<file path="src/rtl/xgmii_rx_align.sv">
// XGMII receive lane aligner: moves a start character arriving in lane 4
// down to lane 0 so downstream logic only ever sees lane-0 starts.
// Define XGMII_RX_ALIGN_STATS_EN to build the statistics counters; without
// it the counter ports read zero and stats_clr is ignored.
module xgmii_rx_align #(
    parameter int unsigned PIPE_STAGES = 1,
    parameter int unsigned CNT_WIDTH   = 32
) (
    input  logic                 xgmii_rx_clk,
    input  logic                 sys_rst_n,
    input  logic [71:0]          xgmii_rxd,
    input  logic                 stats_clr,
    output logic [71:0]          dout,
    output logic                 dout_sof,
    output logic                 dout_eof,
    output logic                 shift_active,
    output logic                 ipg_err,
    output logic [CNT_WIDTH-1:0] frame_cnt,
    output logic [CNT_WIDTH-1:0] shift_cnt,
    output logic [CNT_WIDTH-1:0] err_cnt
);

    localparam logic [71:0] IDLE_WORD = 72'hff_0707070707070707;

    typedef enum logic [1:0] {PASS, SHIFT, DROP} state_t;

    state_t      state, nxt_state;
    logic [3:0]  held_ctrl, nxt_held_ctrl;
    logic [31:0] held_data, nxt_held_data;
    logic [7:0]  in_ctrl;
    logic [63:0] in_data;
    logic        is_idle, is_s0, is_s4, ipg_event;
    logic [71:0] nxt_word, shifted_word, flush_word;
    logic [71:0] align_word;
    // flag vector order: {ipg, shift, eof, sof}
    logic [3:0]  align_flags, out_flags;

    function automatic logic has_sof(input logic [71:0] w);
        return w[64] && (w[7:0] == 8'hfb);
    endfunction

    function automatic logic has_ctrl_byte(input logic [71:0] w, input logic [7:0] code);
        logic hit;
        hit = 1'b0;
        for (int unsigned k = 0; k < 8; k++) begin
            if (w[64+k] && (w[8*k +: 8] == code)) hit = 1'b1;
        end
        return hit;
    endfunction

    assign in_ctrl      = xgmii_rxd[71:64];
    assign in_data      = xgmii_rxd[63:0];
    assign is_idle      = (in_ctrl == 8'hff) && (in_data[7:0] == 8'h07);
    assign is_s0        = in_ctrl[0] && (in_data[7:0] == 8'hfb);
    assign is_s4        = in_ctrl[4] && (in_data[39:32] == 8'hfb) && !is_s0;
    assign shifted_word = {in_ctrl[3:0], held_ctrl, in_data[31:0], held_data};
    assign flush_word   = {4'hf, held_ctrl, 32'h07070707, held_data};

    // Next aligner state and the word it emits for the current input.
    always_comb begin
        nxt_state     = state;
        nxt_held_ctrl = held_ctrl;
        nxt_held_data = held_data;
        nxt_word      = xgmii_rxd;
        ipg_event     = 1'b0;
        case (state)
            PASS: begin
                if (is_s4) begin
                    nxt_held_ctrl = in_ctrl[7:4];
                    nxt_held_data = in_data[63:32];
                    nxt_word      = IDLE_WORD;
                    nxt_state     = SHIFT;
                end
            end
            SHIFT: begin
                if (is_idle) begin
                    nxt_word  = flush_word;
                    nxt_state = PASS;
                end else if (is_s0) begin
                    if (held_ctrl == 4'hf) begin
                        nxt_word  = xgmii_rxd;
                        nxt_state = PASS;
                    end else begin
                        nxt_word  = flush_word;
                        ipg_event = 1'b1;
                        nxt_state = DROP;
                    end
                end else begin
                    nxt_word      = shifted_word;
                    nxt_held_ctrl = in_ctrl[7:4];
                    nxt_held_data = in_data[63:32];
                end
            end
            DROP: begin
                nxt_word = IDLE_WORD;
                if (is_idle) nxt_state = PASS;
            end
            default: begin
                nxt_word  = IDLE_WORD;
                nxt_state = PASS;
            end
        endcase
    end

    // Aligner state, held half-word and the registered align stage.
    always_ff @(posedge xgmii_rx_clk or negedge sys_rst_n) begin
        if (!sys_rst_n) begin
            state       <= PASS;
            held_ctrl   <= '0;
            held_data   <= '0;
            align_word  <= IDLE_WORD;
            align_flags <= '0;
        end else begin
            state       <= nxt_state;
            held_ctrl   <= nxt_held_ctrl;
            held_data   <= nxt_held_data;
            align_word  <= nxt_word;
            align_flags <= {ipg_event, nxt_state == SHIFT,
                            has_ctrl_byte(nxt_word, 8'hfd), has_sof(nxt_word)};
        end
    end

    generate
        if (PIPE_STAGES == 0) begin : g_no_pipe
            assign dout      = align_word;
            assign out_flags = align_flags;
        end else begin : g_pipe
            logic [71:0] pipe_word  [PIPE_STAGES];
            logic [3:0]  pipe_flags [PIPE_STAGES];

            // Extra output stages; flags travel with their word.
            always_ff @(posedge xgmii_rx_clk or negedge sys_rst_n) begin
                if (!sys_rst_n) begin
                    for (int unsigned i = 0; i < PIPE_STAGES; i++) begin
                        pipe_word[i]  <= IDLE_WORD;
                        pipe_flags[i] <= '0;
                    end
                end else begin
                    pipe_word[0]  <= align_word;
                    pipe_flags[0] <= align_flags;
                    for (int unsigned i = 1; i < PIPE_STAGES; i++) begin
                        pipe_word[i]  <= pipe_word[i-1];
                        pipe_flags[i] <= pipe_flags[i-1];
                    end
                end
            end

            assign dout      = pipe_word[PIPE_STAGES-1];
            assign out_flags = pipe_flags[PIPE_STAGES-1];
        end
    endgenerate

    assign dout_sof     = out_flags[0];
    assign dout_eof     = out_flags[1];
    assign shift_active = out_flags[2];
    assign ipg_err      = out_flags[3];

`ifdef XGMII_RX_ALIGN_STATS_EN
    logic       shift_inc;
    logic [1:0] err_inc;

    // An S4 is accepted in PASS, or in SHIFT when it is not also an idle word.
    assign shift_inc = is_s4 && ((state == PASS) || ((state == SHIFT) && !is_idle));
    assign err_inc   = {1'b0, has_ctrl_byte(xgmii_rxd, 8'hfe)} + {1'b0, ipg_event};

    function automatic logic [CNT_WIDTH-1:0] sat_add(input logic [CNT_WIDTH-1:0] cnt,
                                                    input logic [1:0] inc);
        logic [CNT_WIDTH:0] sum;
        sum = {1'b0, cnt} + {{(CNT_WIDTH-1){1'b0}}, inc};
        return sum[CNT_WIDTH] ? '1 : sum[CNT_WIDTH-1:0];
    endfunction

    // Saturating statistics; clear wins over a same-cycle increment.
    always_ff @(posedge xgmii_rx_clk or negedge sys_rst_n) begin
        if (!sys_rst_n) begin
            frame_cnt <= '0;
            shift_cnt <= '0;
            err_cnt   <= '0;
        end else if (stats_clr) begin
            frame_cnt <= '0;
            shift_cnt <= '0;
            err_cnt   <= '0;
        end else begin
            frame_cnt <= sat_add(frame_cnt, {1'b0, dout_sof});
            shift_cnt <= sat_add(shift_cnt, {1'b0, shift_inc});
            err_cnt   <= sat_add(err_cnt, err_inc);
        end
    end
`else
    logic unused_stats_clr;
    assign unused_stats_clr = stats_clr;
    assign frame_cnt = '0;
    assign shift_cnt = '0;
    assign err_cnt   = '0;
`endif

endmodule

</file>
<file path="config.mk">
export PLATFORM = ihp-sg13g2
export DESIGN_NAME = xgmii_rx_align
export DESIGN_NICKNAME = d
export VERILOG_FILES = /design/src/rtl/xgmii_rx_align.sv
export SDC_FILE = /design/constraint.sdc
export NUM_CORES = 1
export LEC_CHECK = 0
export BUFFER_PORTS_ARGS = -buffer_cell sg13g2_buf_2
export CORE_UTILIZATION = 42
export CTS_CLUSTER_DIAMETER = 80
export DETAILED_ROUTE_END_ITERATION = 7
export GPL_TIMING_DRIVEN = 1
export PLACE_DENSITY = 0.68
export SLEW_MARGIN = 20
export SYNTH_ARGS = -nofsm -noshare
export SYNTH_HDL_FRONTEND = slang
export SYNTH_SLANG_ARGS = --single-unit
</file>
<file path="constraint.sdc">
create_clock -name xgmii_rx_clk -period 4.3 [get_ports xgmii_rx_clk]
set_clock_uncertainty 0.15 [all_clocks]
set_input_delay 0.215 -clock xgmii_rx_clk [delete_from_list [all_inputs] [get_ports xgmii_rx_clk]]
set_output_delay 0.215 -clock xgmii_rx_clk [all_outputs]
set_load 0.05 [all_outputs]
</file>
==> results of run 1 <==
[final cells by class]
class | count | area, um^2 | share of cell area
sequential | 189 | 9259 | 0.5015
multi-input combinational | 310 | 3346 | 0.1812
timing repair buffer | 291 | 3144 | 0.1703
clock buffer | 49 | 1504 | 0.08147
tie | 96 | 696.7 | 0.03774
inverter | 91 | 495.3 | 0.02683
clock inverter | 3 | 16.33 | 0.0008845
[placed cells by master, fill, tap and decap left out, drive strengths merged]
cell | synthesis | routed
a21o | 7 | 7
a21oi | 29 | 29
a221oi | 7 | 7
a22oi | 43 | 43
and2 | 9 | 9
and3 | 2 | 2
and4 | 2 | 2
buf | 126 | 256
dfrbpq | 189 | 189
dlygate4sd3 | 0 | 84
inv | 91 | 94
mux2 | 33 | 33
nand2 | 22 | 22
nand2b | 25 | 25
nand3 | 12 | 12
nand3b | 5 | 5
nand4 | 12 | 12
nor2 | 21 | 21
nor2b | 6 | 6
nor3 | 7 | 7
nor4 | 11 | 11
o21ai | 43 | 43
or2 | 10 | 10
or3 | 3 | 3
or4 | 1 | 1
tielo | 1 | 96
[logic make-up after synthesis]
group | Yosys count
other | 1
buffers and inverters | 217
DFF | 189
and+or+nand+nor | 148
AOI/OAI and AO/OA | 129
muxes | 33
[through the flow]
step	hold WS [ps]	instance area [um^2]
after floorplan	33.58	14960
after global placement	33.73	15570
after detailed placement	34.22	15570
after CTS	6.950	18460
after global routing	-2.970	18460
final	19.38	18460
[path summary, 6_finish.rpt]
kind	from	end	slack [ps]
max	xgmii_rxd[4]	align_flags[1]	1420
min	xgmii_rxd[64]	align_word[64]	20
max reg2reg	align_flags[2]	align_flags[1]	1720
min reg2reg	align_word[10]	dout[10]	30
max in group asynchronous	sys_rst_n	dout[52]	2630
min in group asynchronous	sys_rst_n	align_word[67]	310
[per-layer routing]
| metal | GRT usage | vias to the layer above | wire length, um |
|---|---|---|---|
| Metal5 | 0 | - | 43 |
| Metal4 | 0.0008237 | 6 | 760 |
| Metal3 | 0.1289 | 143 | 13290 |
| Metal2 | 0.2073 | 2555 | 15850 |
| Metal1 | - | 2965 | - |
[worst min-delay path: stages]
cell	delay, ps
buf_2	70
nor3_1	50
a21oi_1	100
nor2_1	60
[power by group]
part           internal, uW  switching (uW)  total, uW
sequential             2410            17.9       2430
clock                  1110             530       1640
combinational           112             243        355
total                  3630             791       4420
[state kept, by name, summed over array words and instances, names as in the netlist]
register and cells:
g_pipe.pipe_flags 4, state 1, align_flags 4, dout 72
held_ctrl 4, align_word 72, held_data 32
==> flow_metrics.py, run 1 <==
metrics = {
    "status": {
        "status": "finished with violations",
        "failed_checks": "max-fanout violations",
    },
    "critical_path": {
        "critPathCaptureType": "flip-flop",
        "critical_path_class": "input port to flip-flop",
        "crit_cells": 14,
        "critPathBufInv": 6,
        "crit_required_ps": 4400,
        "critPathLaunchType": "input port",
        "slowest_stage": "dlygate4sd3_1",
        "worstPathMaxFanout": 8,
        "crit_family": "buffers and inverters",
        "cp_slowest_stage_delay_ps": 350,
        "crit_chain": "dlygate4sd3_1 -> buf_2 -> nand4_1 -> or3_1 -> a21oi_2 -> or2_1 -> buf_1 -> buf_1 -> buf_1 -> buf_1 -> nand3_1 -> a221oi_1 -> nand4_1 -> nand4_1",
        "critPathArrivalTime_ps": 2980,
        "crit_top_cell": "buf_1",
        "rr_worst_depth": 13,
    },
    "timing": {
        "finalCritPeriodShare": 0.6695,
        "drv_fanout": 1,
        "rsz0062_at_grt": "no",
        "fmax_mhz": 347.3,
        "final.min_clock_period_ps": 2879,
        "tightest_slew_ps": 449.7,
        "fin_ws_ps": 1421,
        "slew_violations": 0,
        "setup_tns_ps": 0,
        "maxSlewHeadroom": 0.8207,
        "setup_violations": 0,
        "hold_viol": 0,
    },
    "logic_synthesis": {
        "synth_cells": 717,
        "synth_xor_area_frac": 0,
        "synth-simple-area-share": 0.09907,
        "ys_seq_area_frac": 0.6490,
        "synthTopCellsByArea": "dfrbpq_1, buf_1, mux2_1, inv_1, a22oi_1",
        "synth_seq_cells": 189,
        "synthesis.area_um2": 14270,
        "yosys_warnings": 1,
        "synth_compound_area_frac": 0.09336,
        "synth-main-ff-cell": "dfrbpq_1",
        "synth_mux_area_frac": 0.04197,
        "synth_top_area_frac": 0.6490,
        "synthTopCellsByCount": "dfrbpq_1, buf_1, inv_1",
        "yosys.area.top_type": "dfrbpq_1",
        "synth_cell_types": 33,
        "yosysMostFrequentCell": "dfrbpq_1",
        "syn_area_per_cell_um2": 19.90,
        "synth_comb_area_leader": "buffers and inverters",
    },
    "floorplan": {
        "die_w_um": 219.3,
        "tapCellCount": 0,
        "start_util": 0.4278,
        "die_height_um": 219.3,
        "pin_count": 247,
        "dieArea_um2": 48100,
        "design.core.area_um2": 33360,
        "row_count": 48,
    },
    "cts": {
        "path_clk_slew_ps": 30,
        "cts_root_buf": "buf_8",
        "cts.repair.resized": 0,
        "cts_tree": "done",
        "cts_max_level": 5,
        "cts_hold_buf": 84,
        "cts_sinks": 189,
        "clkLatencyLatePin_ps": 370,
        "clock_path_buffers": 3,
        "cts_setup_buffers": 0,
        "cts-buffers-inserted": 49,
    },
    "power_and_ir_drop": {
        "power_uw": 4420,
        "powerDensity_nw_per_um2": 239.4,
        "max-vdd-ir-drop_uv": 3920,
        "power.leakage_uw": 1.072,
    },
    "final_layout": {
        "n_antenna_cell": 0,
        "final-instance-count-excl-fill": 1029,
        "drive_gt1_frac": 0.2041,
        "utilization": 0.5535,
        "syn2layout_area_growth_pct": 29.39,
        "nFillCells": 1762,
        "layout.nets": 1103,
    },
    "placed_design": {
        "portBuffers": 149,
        "pre_cts_slack_ps": 1502,
        "dpl.hpwl_mm": 22.91,
        "gp_congestion": 0.6020,
        "placed_cells": 893,
    },
    "routing": {
        "num_vias": 5669,
        "drt_wl_total_mm": 29.95,
        "drt_iter0_markers": 373,
        "ant_nets": 0,
        "drc_errors": 0,
        "wire_per_inst_um": 29.10,
        "drt_first_pass_iters": 5,
        "via_per_inst": 5.509,
    },
    "min_path": {
        "hold_path_depth": 4,
        "hold_class": "input port to flip-flop",
    },
    "grt": {
        "grt_pass1_wl_mm": 44.97,
        "grt_max_degree": 17,
        "grt_usage": 0.08222,
        "antenna_found_initial": 0,
        "grt_pass1_vias": 6013,
        "overflow": 0,
    },
    "job": {
        "maxCapViolations": 0,
    },
}
Power figures use the tool's default switching activity.
==> run 2, diff against run 1 <==
--- a/config.mk
+++ b/config.mk
@@ -5,12 +5,13 @@
 export SDC_FILE = /design/constraint.sdc
 export NUM_CORES = 1
 export LEC_CHECK = 0
+export ABC_AREA = 1
 export BUFFER_PORTS_ARGS = -buffer_cell sg13g2_buf_2
 export CORE_UTILIZATION = 42
 export CTS_CLUSTER_DIAMETER = 80
 export DETAILED_ROUTE_END_ITERATION = 7
 export GPL_TIMING_DRIVEN = 1
-export PLACE_DENSITY = 0.68
+export PLACE_DENSITY = 0.71
 export SLEW_MARGIN = 20
 export SYNTH_ARGS = -nofsm -noshare
 export SYNTH_HDL_FRONTEND = slang
==> constraint.sdc (replaced) <==
create_clock -name xgmii_rx_clk -period 2.4 [get_ports xgmii_rx_clk]
set_clock_uncertainty 0.15 [all_clocks]
set_input_delay 0.12 -clock xgmii_rx_clk [delete_from_list [all_inputs] [get_ports xgmii_rx_clk]]
set_output_delay 0.12 -clock xgmii_rx_clk [all_outputs]
set_load 0.05 [all_outputs]
==> run 2 against run 1 <==
Compared with the run above: final area barely moved; total power grew 70%; global-route usage increased by 0.14 points; non-clock buffer count increased by 3; combinational power increased by 2%; the run still ends with max-fanout violations unresolved; largest cell class unchanged.
==> flow_metrics.py, run 2 <==
metrics = {
    "critical_path": {
        "crit_family": "simple AND/OR/NAND/NOR gates",
        "critPathArrivalTime_ps": 2190,
        "crit_required_ps": 2510,
        "critPathCaptureType": "flip-flop",
        "cp_slowest_stage_delay_ps": 230,
        "critPathLaunchType": "flip-flop",
        "r2r-start": "state[1]",
        "crit_chain": "inv_8 -> nand2_2 -> nor3_2 -> nor2b_2 -> nor2_2 -> nor2_2 -> buf_2 -> buf_1 -> nand2_1 -> nand2_1 -> nand2_1 -> nor2_1 -> nand3_1 -> nand2_1 -> nor2b_1 -> nand2_2",
        "critical_path_class": "flip-flop to flip-flop",
        "worstPathMaxFanout": 8,
        "ff2ff_setup_slack_ps": 320,
        "rr_endpoint": "align_flags[1]",
        "critPathBufInv": 3,
        "slowest_stage": "dfrbpq_1",
        "crit_top_cell": "nand2_1",
        "rr_worst_depth": 16,
    },
    "logic_synthesis": {
        "synth_cell_types": 31,
        "synthesis.area_um2": 14130,
        "synth-main-ff-cell": "dfrbpq_1",
        "synth_top_area_frac": 0.6551,
        "synthTopCellsByCount": "dfrbpq_1, nand2_1, buf_1",
        "yosys_warnings": 1,
        "synth_cells": 780,
        "syn_area_per_cell_um2": 18.12,
        "synthTopCellsByArea": "dfrbpq_1, nand2_1, buf_1, inv_1, nand2_2",
        "synth_seq_cells": 189,
        "yosys.area.top_type": "dfrbpq_1",
        "ys_seq_area_frac": 0.6551,
        "yosysMostFrequentCell": "dfrbpq_1",
    },
    "timing": {
        "final.min_clock_period_ps": 2085,
        "tightest_slew_ps": 295.1,
        "setup_violations": 0,
        "rsz0062_at_grt": "no",
        "setup_tns_ps": 0,
        "hold_viol": 0,
        "maxSlewHeadroom": 0.8823,
        "finalCritPeriodShare": 0.8687,
        "drv_fanout": 1,
        "fmax_mhz": 479.7,
        "slew_violations": 0,
    },
    "grt": {
        "grt_max_degree": 17,
        "overflow": 0,
        "grt_pass1_vias": 5754,
        "grt_pass1_wl_mm": 44.34,
        "antenna_found_initial": 0,
        "grt_usage": 0.08363,
    },
    "final_layout": {
        "syn2layout_area_growth_pct": 30.73,
        "n_antenna_cell": 0,
        "layout_common_cells": "dfrbpq_1, buf_2, nand2_1",
        "final-instance-count-excl-fill": 1106,
        "mostFrequentLayoutCell": "dfrbpq_1",
        "final_area_um2": 18480,
        "utilization": 0.5569,
        "drive_gt1_frac": 0.2360,
        "layout.nets": 1180,
    },
    "floorplan": {
        "dieArea_um2": 47720,
        "pin_count": 247,
        "start_util": 0.4260,
        "die_w_um": 218.4,
        "tapCellCount": 0,
        "design.core.area_um2": 33180,
        "row_count": 48,
        "die_height_um": 218.4,
    },
    "cts": {
        "clock_path_buffers": 3,
        "cts_sinks": 189,
        "cts_root_buf": "buf_8",
        "cts_max_level": 5,
        "clkLatencyLatePin_ps": 370,
        "cts_hold_buf": 81,
        "path_clk_slew_ps": 30,
        "cts_setup_buffers": 0,
        "cts.repair.resized": 0,
        "cts_tree": "done",
        "cts-buffers-inserted": 49,
    },
    "power_and_ir_drop": {
        "power.leakage_uw": 1.055,
        "max-vdd-ir-drop_uv": 5209,
        "power_uw": 7522,
        "powerDensity_nw_per_um2": 407.1,
    },
    "placed_design": {
        "dpl.hpwl_mm": 22.57,
        "portBuffers": 149,
        "placed_cells": 973,
        "placed_area_um2": 15630,
        "gp_congestion": 0.6130,
    },
    "routing": {
        "num_vias": 5648,
        "wire_per_inst_um": 27.33,
        "wl_metal3_mm": 12.54,
        "drt_wl_total_mm": 30.22,
        "drt_first_pass_iters": 5,
        "drc_errors": 0,
        "wl_metal2_mm": 16.38,
        "wl_metal4_mm": 1.292,
        "via_per_inst": 5.107,
        "ant_nets": 0,
        "drt_iter0_markers": 332,
    },
    "status": {
        "failed_checks": "max-fanout violations",
        "status": "finished with violations",
    },
    "job": {
        "maxCapViolations": 0,
    },
    "min_path": {
        "hold_end": "dout[2]",
        "worstHoldStart": "align_word[2]",
        "hold_path_depth": 0,
        "hold_class": "flip-flop to flip-flop",
    },
}
-- run 2: worst register-to-register path, stage by stage, from the launching register on --
cell and delay (ps):
dfrbpq_1 230, inv_8 40, nand2_2 130, nor3_2 130
nor2b_2 180, nor2_2 120, nor2_2 100, buf_2 170
buf_1 160, nand2_1 70, nand2_1 60, nand2_1 80
nor2_1 110, nand3_1 90, nand2_1 70, nor2b_1 50
nand2_2 30
-- run 2: kinds of logic after synthesis --
| family | synth area share |
|---|---|
| muxes | 0.01412 |
| DFF | 0.6551 |
| and+or+nand+nor | 0.1748 |
| buffers and inverters | 0.1131 |
| AOI/OAI and AO/OA | 0.04236 |
| other | 0.0005135 |
-- run 2: cell type report --
type / count / area [um^2]
clock buffer: 49 / 1504
clock inverter: 3 / 16.33
fill: 1744 / 14700
inverter: 101 / 567.9
multi-input combinational: 374 / 3270
sequential: 189 / 9259
tie: 96 / 696.7
timing repair buffer: 294 / 3164
-- run 2: layer usage --
metal / vias to the layer above / part of all wire / track usage
Metal3: 191 / 0.41 / 0.1254
Metal1: 3006 / - / -
Metal2: 2447 / 0.54 / 0.2143
Metal5: - / 0.00053 / 0
Metal4: 4 / 0.043 / 0.005082
-- run 2: power breakdown --
part	internal (uW)	switching, uW
Sequential	4230	0.235
Combinational	111	251
Clock	1980	951
Total	6320	1200
-- run 2: how the worst max path moves through the flow --
stage / start / endpoint / slack (ps) / cells after the start
2_1_floorplan: state[1] / align_flags[1] / 870 / 16
3_3_place_gp: state[1] / align_flags[1] / 370 / 15
3_5_place_dp: state[1] / align_flags[1] / 340 / 16
4_1_cts: state[1] / align_flags[1] / 330 / 16
5_1_grt: state[1] / align_flags[1] / 130 / 16
6_report: state[1] / align_flags[1] / 320 / 16
-- run 2: stage by stage --
| stage | hold WS [ps] | setup slack, ps |
|---|---|---|
| after floorplan | 33.58 | 865.0 |
| after global placement | 33.84 | 367.1 |
| after detailed placement | 34.22 | 337.4 |
| after CTS | 29.09 | 327.1 |
| after global routing | 28.86 | 127.8 |
| final | 36.15 | 315.2 |
==> run 3, diff against run 2 <==
--- a/config.mk
+++ b/config.mk
@@ -7,11 +7,12 @@
 export LEC_CHECK = 0
 export ABC_AREA = 1
 export BUFFER_PORTS_ARGS = -buffer_cell sg13g2_buf_2
-export CORE_UTILIZATION = 42
+export CORE_MARGIN = 20
+export CORE_UTILIZATION = 45
 export CTS_CLUSTER_DIAMETER = 80
 export DETAILED_ROUTE_END_ITERATION = 7
 export GPL_TIMING_DRIVEN = 1
-export PLACE_DENSITY = 0.71
+export PLACE_DENSITY = 0.75
 export SLEW_MARGIN = 20
 export SYNTH_ARGS = -nofsm -noshare
 export SYNTH_HDL_FRONTEND = slang
==> run 3 against run 2 <==
Compared with the run above: the flow still finishes with violations (max-fanout violations); first-iteration DRC count shrank 27%; register-to-register slack worse by 90 ps; die area down 1.1%; critical path depth grew 1; core utilization grew 4.3 points; flip-flop and latch count stayed put; via count up 2.0%; critical path type is now input port to flip-flop; critical endpoint unchanged.
==> flow_metrics.py, run 3 (synthesis results as in run 2) <==
metrics = {
    "cts": {
        "cts_tree": "done",
        "cts_sinks": 189,
        "clkLatencyLatePin_ps": 370,
        "path_clk_slew_ps": 30,
        "cts_root_buf": "buf_8",
        "cts_setup_buffers": 0,
        "cts_max_level": 5,
        "cts-buffers-inserted": 49,
        "clock_path_buffers": 3,
    },
    "routing": {
        "ant_nets": 0,
        "wl_metal4_um": 797,
        "drc_errors": 0,
        "via_per_inst": 5.226,
        "wl_metal2_mm": 17.28,
        "wire_per_inst_um": 27.64,
        "wl_metal3_mm": 12.39,
        "num_vias": 5759,
        "drt_iter0_markers": 244,
        "drt_first_pass_iters": 4,
        "highest_layer": "Metal4",
        "drt_wl_total_mm": 30.46,
    },
    "final_layout": {
        "drive_gt1_frac": 0.2332,
        "nFillCells": 1516,
        "layout.nets": 1176,
        "layout_common_cells": "dfrbpq_1, buf_2, nand2_1",
        "n_antenna_cell": 0,
        "syn2layout_area_growth_pct": 30.39,
        "mostFrequentLayoutCell": "dfrbpq_1",
    },
    "timing": {
        "drv_fanout": 1,
        "rsz0062_at_grt": "no",
        "finalCritPeriodShare": 0.9115,
        "hold_viol": 0,
        "tightest_slew_ps": 297.1,
        "fmax_mhz": 457.1,
        "slew_violations": 0,
        "maxSlewHeadroom": 0.8815,
        "setup_violations": 0,
        "setup_tns_ps": 0,
        "fin_ws_ps": 212.3,
        "final.min_clock_period_ps": 2188,
    },
    "status": {
        "status": "finished with violations",
        "failed_checks": "max-fanout violations",
    },
    "floorplan": {
        "die_w_um": 217.2,
        "start_util": 0.4602,
        "pin_count": 247,
        "design.core.area_um2": 30710,
        "dieArea_um2": 47190,
        "row_count": 46,
        "tapCellCount": 0,
        "die_height_um": 217.2,
    },
    "power_and_ir_drop": {
        "netSwitchingPower_uw": 1187,
        "p_sw_frac": 0.1581,
        "seqPwrFrac": 0.563,
        "clockPowerShare": 0.388,
        "powerDensity_nw_per_um2": 407.3,
        "combPwrFrac": 0.049,
        "max-vdd-ir-drop_uv": 3734,
        "p_int_uw": 6319,
        "power.leakage_uw": 0.9112,
        "power_uw": 7507,
    },
    "placed_design": {
        "gp_congestion": 0.6741,
        "portBuffers": 149,
        "dpl.hpwl_mm": 22.98,
        "pre_cts_slack_ps": 302.2,
    },
    "critical_path": {
        "crit_required_ps": 2510,
        "critPathLaunchType": "input port",
        "r2r-start": "state[1]",
        "worstPathMaxFanout": 8,
        "critical_path_class": "input port to flip-flop",
        "critPathCaptureType": "flip-flop",
        "rr_endpoint": "align_flags[1]",
        "rr_worst_depth": 15,
        "critPathArrivalTime_ps": 2300,
        "ff2ff_setup_slack_ps": 230,
    },
    "grt": {
        "grt_usage": 0.08477,
        "grt_pass1_wl_mm": 44.77,
        "overflow": 0,
        "antenna_found_initial": 0,
        "grt_pass1_vias": 5850,
        "grt_max_degree": 17,
    },
    "job": {
        "maxCapViolations": 0,
    },
    "min_path": {
        "worstHoldStart": "align_word[3]",
        "hold_class": "flip-flop to flip-flop",
        "hold_end": "dout[3]",
        "hold_path_depth": 0,
    },
}
run 3: final cells by class:
type / instances / area (um^2) / share of cell area
multi-input combinational: 374 / 3270 / 0.1774
inverter: 101 / 567.9 / 0.03082
clock buffer: 49 / 1504 / 0.08162
clock inverter: 3 / 16.33 / 0.0008861
tie: 96 / 696.7 / 0.03781
sequential: 189 / 9259 / 0.5024
timing repair buffer: 290 / 3115 / 0.1690
run 3: power by group through the flow:
| stage | combinational (uW) | clock (uW) | sequential, uW |
|---|---|---|---|
| finish | 366 | 2910 | 4230 |
| global route | 386 | 3090 | 4230 |
| CTS | 348 | 2950 | 4230 |
| detailed placement | 272 | 0 | 4260 |
| global placement | 270 | 0 | 4260 |
| floorplan | 193 | 0 | 4270 |
run 3: per-layer routing:
metal	up-vias	global-route usage
Metal1	3004	-
Metal2	2613	0.2270
Metal3	142	0.1221
Metal4	0	0.001957
Metal5	-	0
run 3: worst max path at each step:
stage                 startpoint              to  slack [ps]  cells past startpoint
floorplan               state[1]  align_flags[1]         870                     16
global placement    xgmii_rxd[0]  align_flags[1]         330                     17
detailed placement  xgmii_rxd[0]  align_flags[1]         300                     16
CTS                     state[1]  align_flags[1]         300                     15
global route        xgmii_rxd[0]  align_flags[1]          60                     17
finish              xgmii_rxd[0]  align_flags[1]         210                     17
run 3: what timing repair did:
| item | CTS | global route |
|---|---|---|
| hold endpoints to repair | 112 | 0 |
| hold buffers | 78 | 0 |
| setup endpoints to repair | 0 | 0 |
| gates resized for setup | 0 | 0 |
run 3: per-stage QoR:
step | hold WS (ps) | cell area [um^2] | cells | utilization
2_1_floorplan | 33.58 | 14820 | 875 | -
3_3_place_gp | 34.53 | 15630 | 972 | 0.5090
5_1_grt | 37.22 | 18430 | 1102 | 0.6000
4_1_cts | 24.92 | 18430 | 1102 | 0.6000
3_5_place_dp | 34.22 | 15630 | 972 | 0.5090
6_report | 34.20 | 18430 | 1102 | 0.6000
run 3: critical path: stages:
cell and delay (ps):
dlygate4sd3_1 360, buf_2 100, nand2_2 70, nor2_2 70, nand3_1 230, nor2b_2 160
nor2_2 110, nor2_2 200, buf_2 210, nand2_1 80, nand2_1 50, nand2_1 80
nor2b_1 100, nand3_1 160, nand2_1 120, nor2b_1 60, nand2_2 30
